### src/rtl/thermostat_ctrl.sv
// Thermostat controller: hysteresis heat/cool FSM with compressor lockout and sensor watchdog.
// Define THERMO_COOL_EN to build the COOL state and cool_on drive; otherwise heating only.
module thermostat_ctrl #(
    parameter int unsigned SP_DEFAULT  = 22,
    parameter int unsigned SP_MIN      = 10,
    parameter int unsigned SP_MAX      = 35,
    parameter int unsigned HYST        = 1,
    parameter int unsigned MIN_OFF_CYC = 100_000_000,
    parameter int unsigned TIMEOUT_CYC = 200_000_000
) (
    input  logic       clk_100MHz,
    input  logic       reset_n,
    input  logic [7:0] temp_data,
    input  logic       temp_valid,
    input  logic       btn_up,
    input  logic       btn_down,
    output logic [7:0] setpoint,
    output logic       heat_on,
    output logic       cool_on,
    output logic       fan_on,
    output logic [2:0] state,
    output logic       sensor_fault
);

    localparam logic [2:0] ST_IDLE    = 3'd0;
    localparam logic [2:0] ST_HEAT    = 3'd1;
`ifdef THERMO_COOL_EN
    localparam logic [2:0] ST_COOL    = 3'd2;
`endif
    localparam logic [2:0] ST_LOCKOUT = 3'd3;
    localparam logic [2:0] ST_FAULT   = 3'd4;

    localparam int LW = $clog2(MIN_OFF_CYC + 1);
    localparam int WW = $clog2(TIMEOUT_CYC + 1);
    localparam logic [LW-1:0] LOCK_LAST = LW'(MIN_OFF_CYC - 1);
    localparam logic [WW-1:0] WD_LAST   = WW'(TIMEOUT_CYC - 1);
    localparam logic [8:0]    HYST9     = 9'(HYST);
    localparam logic [7:0]    SP_MIN8   = 8'(SP_MIN);
    localparam logic [7:0]    SP_MAX8   = 8'(SP_MAX);
    localparam logic [7:0]    SP_DEF8   = 8'(SP_DEFAULT);

    logic [7:0]    temp_q_r;
    logic          have_sample_r;
    logic          valid_q_r;
    logic [LW-1:0] lock_cnt_r;
    logic [WW-1:0] wd_cnt_r;
    logic [2:0]    next_state_s;
    logic [7:0]    sp_next_s;
    logic [8:0]    temp9_s;
    logic [8:0]    sp9_s;
    logic          heat_req_s;
    logic          wd_expire_s;
`ifdef THERMO_COOL_EN
    logic          cool_req_s;
`endif

    // Widen to 9 bits so setpoint +/- HYST can never wrap.
    assign temp9_s     = {1'b0, temp_q_r};
    assign sp9_s       = {1'b0, setpoint};
    assign heat_req_s  = have_sample_r && ((temp9_s + HYST9) <= sp9_s);
`ifdef THERMO_COOL_EN
    assign cool_req_s  = have_sample_r && (temp9_s >= (sp9_s + HYST9));
`endif
    // A sample arriving in the expiry cycle rescues the sensor.
    assign wd_expire_s = (wd_cnt_r == WD_LAST) && !temp_valid;

    // Next-state selection; watchdog expiry overrides every state.
    always_comb begin
        next_state_s = state;
        if (wd_expire_s) begin
            next_state_s = ST_FAULT;
        end else begin
            case (state)
                ST_IDLE: begin
                    if (heat_req_s) begin
                        next_state_s = ST_HEAT;
`ifdef THERMO_COOL_EN
                    end else if (cool_req_s) begin
                        next_state_s = ST_COOL;
`endif
                    end else begin
                        next_state_s = ST_IDLE;
                    end
                end
                ST_HEAT: begin
                    if (temp9_s >= sp9_s) next_state_s = ST_LOCKOUT;
                    else                  next_state_s = ST_HEAT;
                end
`ifdef THERMO_COOL_EN
                ST_COOL: begin
                    if (temp9_s <= sp9_s) next_state_s = ST_LOCKOUT;
                    else                  next_state_s = ST_COOL;
                end
`endif
                ST_LOCKOUT: begin
                    if (lock_cnt_r == LOCK_LAST) next_state_s = ST_IDLE;
                    else                         next_state_s = ST_LOCKOUT;
                end
                ST_FAULT: begin
                    if (valid_q_r) next_state_s = ST_LOCKOUT;
                    else           next_state_s = ST_FAULT;
                end
                default: next_state_s = ST_IDLE;
            endcase
        end
    end

    // Saturating setpoint adjust; both buttons together cancel.
    always_comb begin
        sp_next_s = setpoint;
        if (btn_up && !btn_down && (setpoint < SP_MAX8)) begin
            sp_next_s = setpoint + 8'd1;
        end else if (btn_down && !btn_up && (setpoint > SP_MIN8)) begin
            sp_next_s = setpoint - 8'd1;
        end else begin
            sp_next_s = setpoint;
        end
    end

    // Sample capture and one-cycle delayed strobe for FAULT exit.
    always_ff @(posedge clk_100MHz) begin
        if (!reset_n) begin
            temp_q_r      <= 8'd0;
            have_sample_r <= 1'b0;
            valid_q_r     <= 1'b0;
        end else begin
            valid_q_r <= temp_valid;
            if (temp_valid) begin
                temp_q_r      <= temp_data;
                have_sample_r <= 1'b1;
            end
        end
    end

    // Sensor watchdog, saturating at the expiry value.
    always_ff @(posedge clk_100MHz) begin
        if (!reset_n)                wd_cnt_r <= '0;
        else if (temp_valid)         wd_cnt_r <= '0;
        else if (wd_cnt_r != WD_LAST) wd_cnt_r <= wd_cnt_r + WW'(1);
    end

    // Lockout timer runs only while staying in LOCKOUT, so it is zero on entry.
    always_ff @(posedge clk_100MHz) begin
        if (!reset_n) begin
            lock_cnt_r <= '0;
        end else if ((state == ST_LOCKOUT) && (next_state_s == ST_LOCKOUT)) begin
            lock_cnt_r <= lock_cnt_r + LW'(1);
        end else begin
            lock_cnt_r <= '0;
        end
    end

    // Setpoint register.
    always_ff @(posedge clk_100MHz) begin
        if (!reset_n) setpoint <= SP_DEF8;
        else          setpoint <= sp_next_s;
    end

    // State and drive outputs, decoded from the next state so they align with state.
    always_ff @(posedge clk_100MHz) begin
        if (!reset_n) begin
            state        <= ST_IDLE;
            heat_on      <= 1'b0;
            cool_on      <= 1'b0;
            fan_on       <= 1'b0;
            sensor_fault <= 1'b0;
        end else begin
            state        <= next_state_s;
            heat_on      <= (next_state_s == ST_HEAT);
`ifdef THERMO_COOL_EN
            cool_on      <= (next_state_s == ST_COOL);
            fan_on       <= (next_state_s == ST_HEAT) || (next_state_s == ST_COOL);
`else
            cool_on      <= 1'b0;
            fan_on       <= (next_state_s == ST_HEAT);
`endif
            sensor_fault <= (next_state_s == ST_FAULT);
        end
    end

endmodule

### config.mk
export PLATFORM = asap7
export DESIGN_NAME = thermostat_ctrl
export DESIGN_NICKNAME = d
export VERILOG_FILES = /design/src/rtl/thermostat_ctrl.sv
export SDC_FILE = /design/constraint.sdc
export NUM_CORES = 1
export LEC_CHECK = 0
export ABC_AREA = 1
export BUFFER_PORTS_ARGS = -buffer_cell BUFx2_ASAP7_75t_R
export CORE_MARGIN = 3
export CORE_UTILIZATION = 35
export CORNER = TC
export CTS_BUF_LIST = BUFx16f_ASAP7_75t_R
export DETAILED_ROUTE_END_ITERATION = 7
export PLACE_DENSITY = 0.59
export REMOVE_ABC_BUFFERS = 1
export SLEW_MARGIN = 40
export SYNTH_ARGS = -nofsm -noshare
export SYNTH_HDL_FRONTEND = slang
export SYNTH_SLANG_ARGS = --single-unit
### constraint.sdc
# times in ps, capacitances in fF
create_clock -name clk_100MHz -period 290 [get_ports clk_100MHz]
set_clock_uncertainty 5 [all_clocks]
set_input_delay 14.5 -clock clk_100MHz [delete_from_list [all_inputs] [get_ports clk_100MHz]]
set_output_delay 14.5 -clock clk_100MHz [all_outputs]
set_load 2 [all_outputs]
==> results of run 1 <==
## logic make-up (layout without fill, tap and decap cells)
kind of cell | count (synthesis) | count (layout)
and+or+nand+nor | 200 | 200
xor gates and xnor gates | 38 | 38
adders and majority gates | 3 | 3
AOI/OAI and AO/OA | 85 | 85
DFF | 77 | 77
other | 1 | 1
buffers and inverters | 97 | 201
## metrics by stage
stage          TNS [ps]  setup WS, ps
6_report          -2.48        -0.948
4_1_cts               0         0.826
5_1_grt            -288         -12.4
3_5_place_dp          0          2.02
2_1_floorplan     -6229          -227
3_3_place_gp          0          6.09
## repair_timing
action                                 CTS  global route
hold buffers                            14             0
endpoints found under the hold margin   11             0
setup endpoints to repair                0            34
resized for setup                        0             3
setup buffers                            0             2
## synthesized netlist by cell type, drive strengths merged, types with 14 or more instances
cell type | number | area share [%]
NOR3 | 29 | 11
NAND2 | 48 | 6.4
OAI21 | 26 | 4.5
DFFHQN | 77 | 33
XOR2 | 28 | 6.7
INV | 80 | 5.4
AOI21 | 18 | 3.1
NOR2 | 42 | 5.6
AO21 | 14 | 1.8
AND2 | 19 | 2.6
OA21 | 15 | 2.3
BUF | 17 | 2.8
AND3 | 24 | 3.1
## worst register-to-register path: stages (launching register included)
cell and delay, ps:
DFFHQNx1_ASAP7_75t_R 60, NOR2x2_ASAP7_75t_R 18, AND2x4_ASAP7_75t_R 22, INVx4_ASAP7_75t_R 7, NOR3x1_ASAP7_75t_R 12, NAND3x1_ASAP7_75t_R 23, NOR2x1_ASAP7_75t_R 21, AOI21x1_ASAP7_75t_R 21
OAI21x1_ASAP7_75t_R 27, BUFx4_ASAP7_75t_R 45, NOR3x2_ASAP7_75t_R 12
## final cells by class
type | instances | area share [%]
Multi-Input combinational cell | 326 | 48.6
Sequential cell | 77 | 27.7
Timing Repair Buffer | 105 | 11.0
Inverter | 80 | 4.52
Clock buffer | 10 | 3.96
Tap cell | 100 | 3.60
Clock inverter | 6 | 0.504
Tie cell | 1 | 0.0540
## registers in the layout, indices dropped and copies added, names as in the netlist
name	count
have_sample_r	1
state	3
fan_on	1
setpoint	8
valid_q_r	1
lock_cnt_r	27
temp_q_r	8
wd_cnt_r	28
## path summary, 6_finish.rpt
check	from	endpoint	slack (ps)	cells past startpoint
worst max-delay path	wd_cnt_r[14]$_SDFFE_PP0P_	lock_cnt_r[9]$_SDFF_PN0_	-0.9	10
worst min register to register	wd_cnt_r[26]$_SDFFE_PP0P_	wd_cnt_r[26]$_SDFFE_PP0P_	48	1
worst min-delay path	temp_data[5]	temp_q_r[5]$_SDFFE_PN0P_	3	3
worst max register to register	wd_cnt_r[14]$_SDFFE_PP0P_	lock_cnt_r[9]$_SDFF_PN0_	-0.9	10
## layer usage
metal | up-vias | GRT usage, %
M5 | 0 | 0.813
M6 | 0 | 0
M4 | 18 | 1.64
M7 | - | 0
M3 | 111 | 6.98
M2 | 2295 | 8.22
M1 | 1793 | -
## report_power, final
group,switching (mW),total [mW],internal (mW)
clock,0.137,0.380,0.243
combinational,0.101,0.193,0.0920
sequential,0.00695,0.341,0.334
total,0.245,0.913,0.668
==> results.ini, run 1 <==
[yosys]
synth_seq_area_share_pct = 33.3
postSynth.asyncResetShare_pct = 0
synth_flop_cell = DFFHQNx1_ASAP7_75t_R
post_synth_and_or_nand_nor_area_fraction_pct = 34.5
ys_ff_latch = 77
synth_xor_area_share_pct = 9.07
synth_comb_area_leader = simple AND/OR/NAND/NOR gates
ys_warn_count = 1
synthDistinctLibCells = 39
yosys.area_share.adder_pct = 0.692
post_synth.cell_area_avg_um2 = 0.135
netlist_area_um2 = 67.4
synthesis.instances = 501
post_synthesis_compound_gate_area_fraction_pct = 14.1

[finish]
area_overhead_of_the_layout_relative_to_synthesis_pct = 20.1
most_frequent_cells_in_the_layout = DFFHQNx1_ASAP7_75t_R (77), INVx1_ASAP7_75t_R (71), BUFx3_ASAP7_75t_R (60), NAND2x1_ASAP7_75t_R (46)
mostFrequentLayoutCell = DFFHQNx1_ASAP7_75t_R
multi_input_area_um2 = 39.4
share_of_layout_cells_above_drive_strength_1_pct = 38.3
area.sequential_um2 = 22.5
finalCoreUtilization_pct = 43.4
nNetsFinal = 614
nFillCells = 902
antenna-diode-count = 0
final_cell_count_no_fill = 705
final_area_um2 = 81.0

[placed_design]
dp_hpwl_um = 886
gp_congestion = 0.540
dpl-instance-area_um2 = 76.0
post-place-cells = 672
port_buffers = 26

[clock_network]
cts_root_buf = BUFx16f_ASAP7_75t_R
cts.sinks = 77
max-clock-path-buffers = 2
h-tree-depth = 3
numCtsBuffers = 9
cts.clk_slew.worst_paths_ps = 11
clock_latency_ps = 48
tritoncts = done

[power_and_ir_drop]
total_power_mw = 0.913
power.ir.vdd_worst_uv = 4680
power_leakage_nw = 73.5
powerDensity_nw_per_um2 = 11300

[grt]
first_global_vias = 4182
grt_pass1_wl_um = 1900
grt_util_all_layers_pct = 3.63
grt_max_degree = 28
overflow = 0

[critical_path]
worstSetupPathType = reg -> reg
timing.critical_path.cells = NOR2x2, AND2x4, INVx4, NOR3x1, NAND3x1, NOR2x1, AOI21x1, OAI21x1, BUFx4, NOR3x2
cp.buffers_inverters = 2
timing.critical_path.fanout_max = 4
worst-endpoint-arrival_ps = 317
worst_path_required_time_ps = 316
worst_path_top_cell_family_by_delay = simple AND/OR/NAND/NOR gates
slowest_stage = DFFHQNx1_ASAP7_75t_R
critical-path-max-stage-delay_ps = 60
critical_path_launch_point_type = register
end_kind = register

[sta]
tightestPinTransition_ps = 127
maxClockFrequency_ghz = 3.44
hold_viol_final = 0
period_share_pct = 100
slew-limit-headroom_pct = 60.4
rsz0062_at_grt = yes
fin_worst_hold_slack_ps = 3.42
postLayoutSetupSlackWorst_ps = -0.948
setup_violations = 3
period_needed_ps = 291
final_slew_viol_count = 0

[run]
cap_violations = 0

[routing]
wl_per_cell_um = 1.59
detail-route-antenna-nets = 0
drc = 0
drt_pre_antenna_iters = 3
route.m4.wl_um = 87
wl_m2_um = 473
top_layer = M5
initialDrtViolationCount = 43
vias_post_dr = 4217
wirelength_um = 1120
viasPerCell = 5.98
wl_m3_um = 532

[die]
floorplan.die.width_um = 19.9
fp.dieArea_um2 = 395
initial_core_util_pct = 36.1
die_height_um = 19.9
placeableCoreArea_um2 = 187
top_level_ports = 28
rows = 50

[min_path]
hold_path.class = in -> reg

[outcome]
violations = negative setup slack
outcome = complete, but fails checks

No activity file was read; power rests on OpenSTA's default activity.
==> inputs of run 2 (changes only) <==
--- a/config.mk
+++ b/config.mk
@@ -8,11 +8,11 @@
 export ABC_AREA = 1
 export BUFFER_PORTS_ARGS = -buffer_cell BUFx2_ASAP7_75t_R
 export CORE_MARGIN = 3
-export CORE_UTILIZATION = 35
+export CORE_UTILIZATION = 55
 export CORNER = TC
 export CTS_BUF_LIST = BUFx16f_ASAP7_75t_R
 export DETAILED_ROUTE_END_ITERATION = 7
-export PLACE_DENSITY = 0.59
+export PLACE_DENSITY = 0.82
 export REMOVE_ABC_BUFFERS = 1
 export SLEW_MARGIN = 40
 export SYNTH_ARGS = -nofsm -noshare
==> results.ini, run 2 (synthesized netlist as in run 1, its figures left out) <==
[finish]
nNetsFinal = 609
mostFrequentLayoutCell = DFFHQNx1_ASAP7_75t_R
antenna-diode-count = 0
area_overhead_of_the_layout_relative_to_synthesis_pct = 19.5
final_area_um2 = 80.5
share_of_layout_cells_above_drive_strength_1_pct = 37.5
finalCoreUtilization_pct = 67.7
largest_reg_flops = 28
most_frequent_cells_in_the_layout = DFFHQNx1_ASAP7_75t_R (77), INVx1_ASAP7_75t_R (73), BUFx3_ASAP7_75t_R (60), NAND2x1_ASAP7_75t_R (46), NOR2x1_ASAP7_75t_R (40)
reg_top3 = wd_cnt_r: 28 flops, lock_cnt_r: 27 flops
largest_register = wd_cnt_r

[grt]
first_global_vias = 4147
grt_max_degree = 22
grt_util_all_layers_pct = 4.82
grt_pass1_wl_um = 1870
overflow = 0

[die]
die_height_um = 17.1
fp.dieArea_um2 = 291
initial_core_util_pct = 56.6
placeableCoreArea_um2 = 119
floorplan.die.width_um = 17.1
rows = 40
top_level_ports = 28

[clock_network]
clock_latency_ps = 48
h-tree-depth = 3
tritoncts = done
cts.clk_slew.worst_paths_ps = 11
numCtsBuffers = 9
cts_root_buf = BUFx16f_ASAP7_75t_R
cts.sinks = 77
max-clock-path-buffers = 2

[routing]
detail-route-antenna-nets = 0
viasPerCell = 6.19
drt_pre_antenna_iters = 3
wl_m3_um = 571
wl_per_cell_um = 1.65
wirelength_um = 1120
initialDrtViolationCount = 77
route.m4.wl_um = 114
wl_m2_um = 402
drc = 0
vias_post_dr = 4199

[placed_design]
port_buffers = 26
gp_congestion = 0.536
dpl-instance-area_um2 = 75.3
detailedPlace.worstSlack_ps = 1.20
dp_hpwl_um = 873

[power_and_ir_drop]
power.ir.vdd_worst_uv = 10500
switching_share_pct = 25.4
share_comb_of_total_power_pct = 20.1
clockPowerShare_pct = 44.0
power.sequential.fraction_pct = 35.9
power_leakage_nw = 73.9
powerDensity_nw_per_um2 = 11800
p_int_mw = 0.708
switching_power_mw = 0.241

[critical_path]
critical_path_launch_point_type = register
worst_path_required_time_ps = 315
end_kind = register
worstSetupPathType = reg -> reg
worst-endpoint-arrival_ps = 314
timing.critical_path.fanout_max = 11

[sta]
rsz0062_at_grt = yes
period_share_pct = 99.5
postLayoutSetupSlackWorst_ps = 1.57
maxClockFrequency_ghz = 3.47
slew-limit-headroom_pct = 73.9
period_needed_ps = 288
final_slew_viol_count = 0
setup_violations = 0
hold_viol_final = 0
tightestPinTransition_ps = 83.6

[outcome]
outcome = finished, final reports clean

[run]
cap_violations = 0

[min_path]
hold_path.class = in -> reg

## run 2: changes by cell type in the layout (fill, tap and decap cells not counted)
cell / change
BUFx4_ASAP7_75t_R: -1
BUFx16f_ASAP7_75t_R: +2
BUFx2_ASAP7_75t_R: -5
INVx3_ASAP7_75t_R: -4
BUFx6f_ASAP7_75t_R: +1
INVx2_ASAP7_75t_R: -2
NOR3x1_ASAP7_75t_R: -1
INVx1_ASAP7_75t_R: +2
NOR3x2_ASAP7_75t_R: +1
## run 2: metrics by stage
step	instances	power [mW]	setup TNS (ps)	hold WS, ps
floorplan	484	0.486	-6229	10.4
global placement	651	0.533	0	34.9
global route	678	0.972	-159	0.0728
detailed placement	651	0.535	0	35.2
finish	678	0.949	0	1.17
CTS	674	0.952	0	0.419
## run 2: final cells by class
type | instances | area (um^2)
clock buffers | 12 | 3.85
clock inverters | 2 | 0.117
fillers | 577 | 38.5
inverters | 80 | 3.63
multi-input cells | 326 | 39.5
flip-flops and latches | 77 | 22.5
well taps | 80 | 2.33
tie cells | 1 | 0.0437
repair buffers | 100 | 8.59
## run 2: path summary, 6_finish.rpt
kind	start	to	slack, ps	depth (start not counted)
worst max register to register	wd_cnt_r[14]$_SDFFE_PP0P_	lock_cnt_r[18]$_SDFF_PN0_	2	10
worst max-delay path	wd_cnt_r[14]$_SDFFE_PP0P_	lock_cnt_r[18]$_SDFF_PN0_	2	10
worst min-delay path	temp_data[0]	temp_q_r[0]$_SDFFE_PN0P_	1	3
worst min register to register	wd_cnt_r[26]$_SDFFE_PP0P_	wd_cnt_r[26]$_SDFFE_PP0P_	49	1
## run 2: per-layer routing
layer / global-route usage (%) / share of wire (%) / vias up
M2: 9.67 / 36 / 2245
M7: 0 / 0 / -
M3: 9.96 / 51 / 148
M4: 2.53 / 10 / 24
M6: 0 / 0 / 0
M5: 1.17 / 2.4 / 0
M1: - / - / 1782
## run 2: critical path, cell delays in order (launching register included)
cell                  delay, ps
DFFHQNx1_ASAP7_75t_R         60
NOR2x2_ASAP7_75t_R           18
AND2x4_ASAP7_75t_R           22
INVx4_ASAP7_75t_R             7
NOR3x1_ASAP7_75t_R           11
NAND3x1_ASAP7_75t_R          23
NOR2x1_ASAP7_75t_R           21
AOI21x1_ASAP7_75t_R          21
OAI21x1_ASAP7_75t_R          25
BUFx10_ASAP7_75t_R           39
NOR3x1_ASAP7_75t_R           14
## run 2: what timing repair did
action | CTS | global route
endpoints found under the setup margin | 0 | 29
hold endpoints to repair | 10 | 0
hold buffers | 9 | 0
gates resized for setup | 0 | 2
setup buffers | 0 | 4
## run 2: power groups by stage
stage	logic, mW	clock network (mW)	registers [mW]
3_5_place_dp	0.187	0	0.348
5_1_grt	0.200	0.431	0.341
3_3_place_gp	0.185	0	0.348
4_1_cts	0.190	0.420	0.341
2_1_floorplan	0.133	0	0.353
6_report	0.190	0.418	0.341
==> inputs of run 3 (changes only) <==
--- a/config.mk
+++ b/config.mk
@@ -6,14 +6,13 @@
 export NUM_CORES = 1
 export LEC_CHECK = 0
 export ABC_AREA = 1
-export BUFFER_PORTS_ARGS = -buffer_cell BUFx2_ASAP7_75t_R
+export BUFFER_PORTS_ARGS = -buffer_cell BUFx4_ASAP7_75t_R
 export CORE_MARGIN = 3
-export CORE_UTILIZATION = 55
+export CORE_UTILIZATION = 59
 export CORNER = TC
 export CTS_BUF_LIST = BUFx16f_ASAP7_75t_R
 export DETAILED_ROUTE_END_ITERATION = 7
-export PLACE_DENSITY = 0.82
-export REMOVE_ABC_BUFFERS = 1
+export PLACE_DENSITY = 0.83
 export SLEW_MARGIN = 40
 export SYNTH_ARGS = -nofsm -noshare
 export SYNTH_HDL_FRONTEND = slang
==> constraint.sdc (replaced) <==
# times in ps, capacitances in fF
create_clock -name clk_100MHz -period 360 [get_ports clk_100MHz]
set_clock_uncertainty 5 [all_clocks]
set_input_delay 18 -clock clk_100MHz [delete_from_list [all_inputs] [get_ports clk_100MHz]]
set_output_delay 18 -clock clk_100MHz [all_outputs]
set_load 2 [all_outputs]
==> results.ini, run 3 (synthesized netlist as in run 1, its figures left out) <==
[sta]
period_share_pct = 87.9
final_slew_viol_count = 0
fin_worst_hold_slack_ps = 3.97
maxClockFrequency_ghz = 3.16
period_needed_ps = 317
rsz0062_at_grt = no
slew-limit-headroom_pct = 68.4
setup_tns_final_ps = 0
hold_viol_final = 0
setup_violations = 0
tightestPinTransition_ps = 101

[yosys]
synthesized_nets = 515

[finish]
antenna-diode-count = 0
nNetsFinal = 551
reg_top3 = wd_cnt_r: 28 flops, lock_cnt_r: 27 flops
share_of_layout_cells_above_drive_strength_1_pct = 30.6
area_overhead_of_the_layout_relative_to_synthesis_pct = 12.3
final_area_um2 = 75.7
mostFrequentLayoutCell = DFFHQNx1_ASAP7_75t_R
largest_reg_flops = 28
final_cell_count_no_fill = 618
nFillCells = 547
largest_register = wd_cnt_r
most_frequent_cells_in_the_layout = DFFHQNx1_ASAP7_75t_R (77), INVx1_ASAP7_75t_R (74), NAND2x1_ASAP7_75t_R (46), NOR2x1_ASAP7_75t_R (40), XOR2x2_ASAP7_75t_R (27)

[clock_network]
h-tree-depth = 3
cts.clk_slew.worst_paths_ps = 11
numCtsBuffers = 9
tritoncts = done
clock_latency_ps = 48
cts.sinks = 77
cts_root_buf = BUFx16f_ASAP7_75t_R
max-clock-path-buffers = 2
cts_setup_buffers = 0

[power_and_ir_drop]
power_leakage_nw = 64.2
power.ir.vdd_worst_uv = 6020
powerDensity_nw_per_um2 = 9790

[die]
fp.dieArea_um2 = 278
top_level_ports = 28
floorplan.die.width_um = 16.7
rows = 38
initial_core_util_pct = 61.7
placeableCoreArea_um2 = 109
die_height_um = 16.7

[placed_design]
port_buffers = 26
dp_hpwl_um = 818
gp_congestion = 0.521
dpl-instance-area_um2 = 71.2
post-place-cells = 593

[critical_path]
worstSetupStartpoint = wd_cnt_r[14]$_SDFFE_PP0P_
timing.critical_path.fanout_max = 18
worst_r2r_startpoint = wd_cnt_r[14]$_SDFFE_PP0P_
worst_path_required_time_ps = 385
critical_path_launch_point_type = register
worst-endpoint-arrival_ps = 342
worstSetupPathType = reg -> reg
end_kind = register

[routing]
vias_post_dr = 4067
wirelength_um = 1080
route.m4.wl_um = 80
wl_per_cell_um = 1.75
detail-route-antenna-nets = 0
viasPerCell = 6.58
wl_m3_um = 527
drc = 0
drt_pre_antenna_iters = 3
initialDrtViolationCount = 118
wl_m2_um = 437

[grt]
grt_util_all_layers_pct = 4.83
overflow = 0
grt_max_degree = 21
grt_pass1_wl_um = 1830
first_global_vias = 3967

[run]
cap_violations = 0

[outcome]
outcome = finished, final reports clean

[min_path]
hold_path.class = in -> reg
worst_hold_startpoint = temp_valid

## run 3: final cells by class
cell class / instances / area, um^2 / share of cell area (%)
clock buffer: 11 / 3.53 / 4.66
timing repair buffer: 42 / 4.10 / 5.41
clock inverter: 5 / 0.335 / 0.443
sequential: 77 / 22.5 / 29.7
tap: 76 / 2.22 / 2.93
inverter: 80 / 3.63 / 4.80
tie: 1 / 0.0437 / 0.0578
multi-input combinational: 326 / 39.4 / 52.0
## run 3: timing repair
action,in CTS,in global routing
hold buffers,9,0
hold endpoints to repair,9,0
resized for setup,0,0
## run 3: critical path: stages (launching register included)
cell                  delay [ps]
DFFHQNx1_ASAP7_75t_R          65
NOR2x2_ASAP7_75t_R            22
AND2x4_ASAP7_75t_R            24
INVx4_ASAP7_75t_R              8
NOR3x1_ASAP7_75t_R            12
NAND3x1_ASAP7_75t_R           27
NOR2x1_ASAP7_75t_R            23
AOI21x1_ASAP7_75t_R           24
OAI21x1_ASAP7_75t_R           20
BUFx6f_ASAP7_75t_R            40
NOR3x1_ASAP7_75t_R            20
## run 3: worst paths after layout
check	to	slack [ps]	depth (start not counted)
min reg2reg	wd_cnt_r[26]$_SDFFE_PP0P_	48	1
min	wd_cnt_r[19]$_SDFFE_PP0P_	4	3
max	lock_cnt_r[18]$_SDFF_PN0_	43	10
max reg2reg	lock_cnt_r[18]$_SDFF_PN0_	43	10
## run 3: power breakdown
group	total, mW	switching (mW)	internal (mW)
clock	0.325	0.112	0.213
sequential	0.279	0.00976	0.269
combinational	0.137	0.0735	0.0632
## run 3: per-stage QoR
stage	total power [mW]	utilization (%)	worst slack [ps]
floorplan	0.398	-	54.6
global placement	0.419	65.2	49.0
detailed placement	0.420	65.2	46.4
CTS	0.744	69.3	45.5
global route	0.760	69.3	33.4
finish	0.741	69.3	43.5
## run 3: routing by layer
layer  track usage, %  part of all wire, %
M7                  0                    0
M6                  0                    0
M5               1.50                  3.1
M4               2.01                  7.4
M3               9.55                   49
M2               10.4                   41
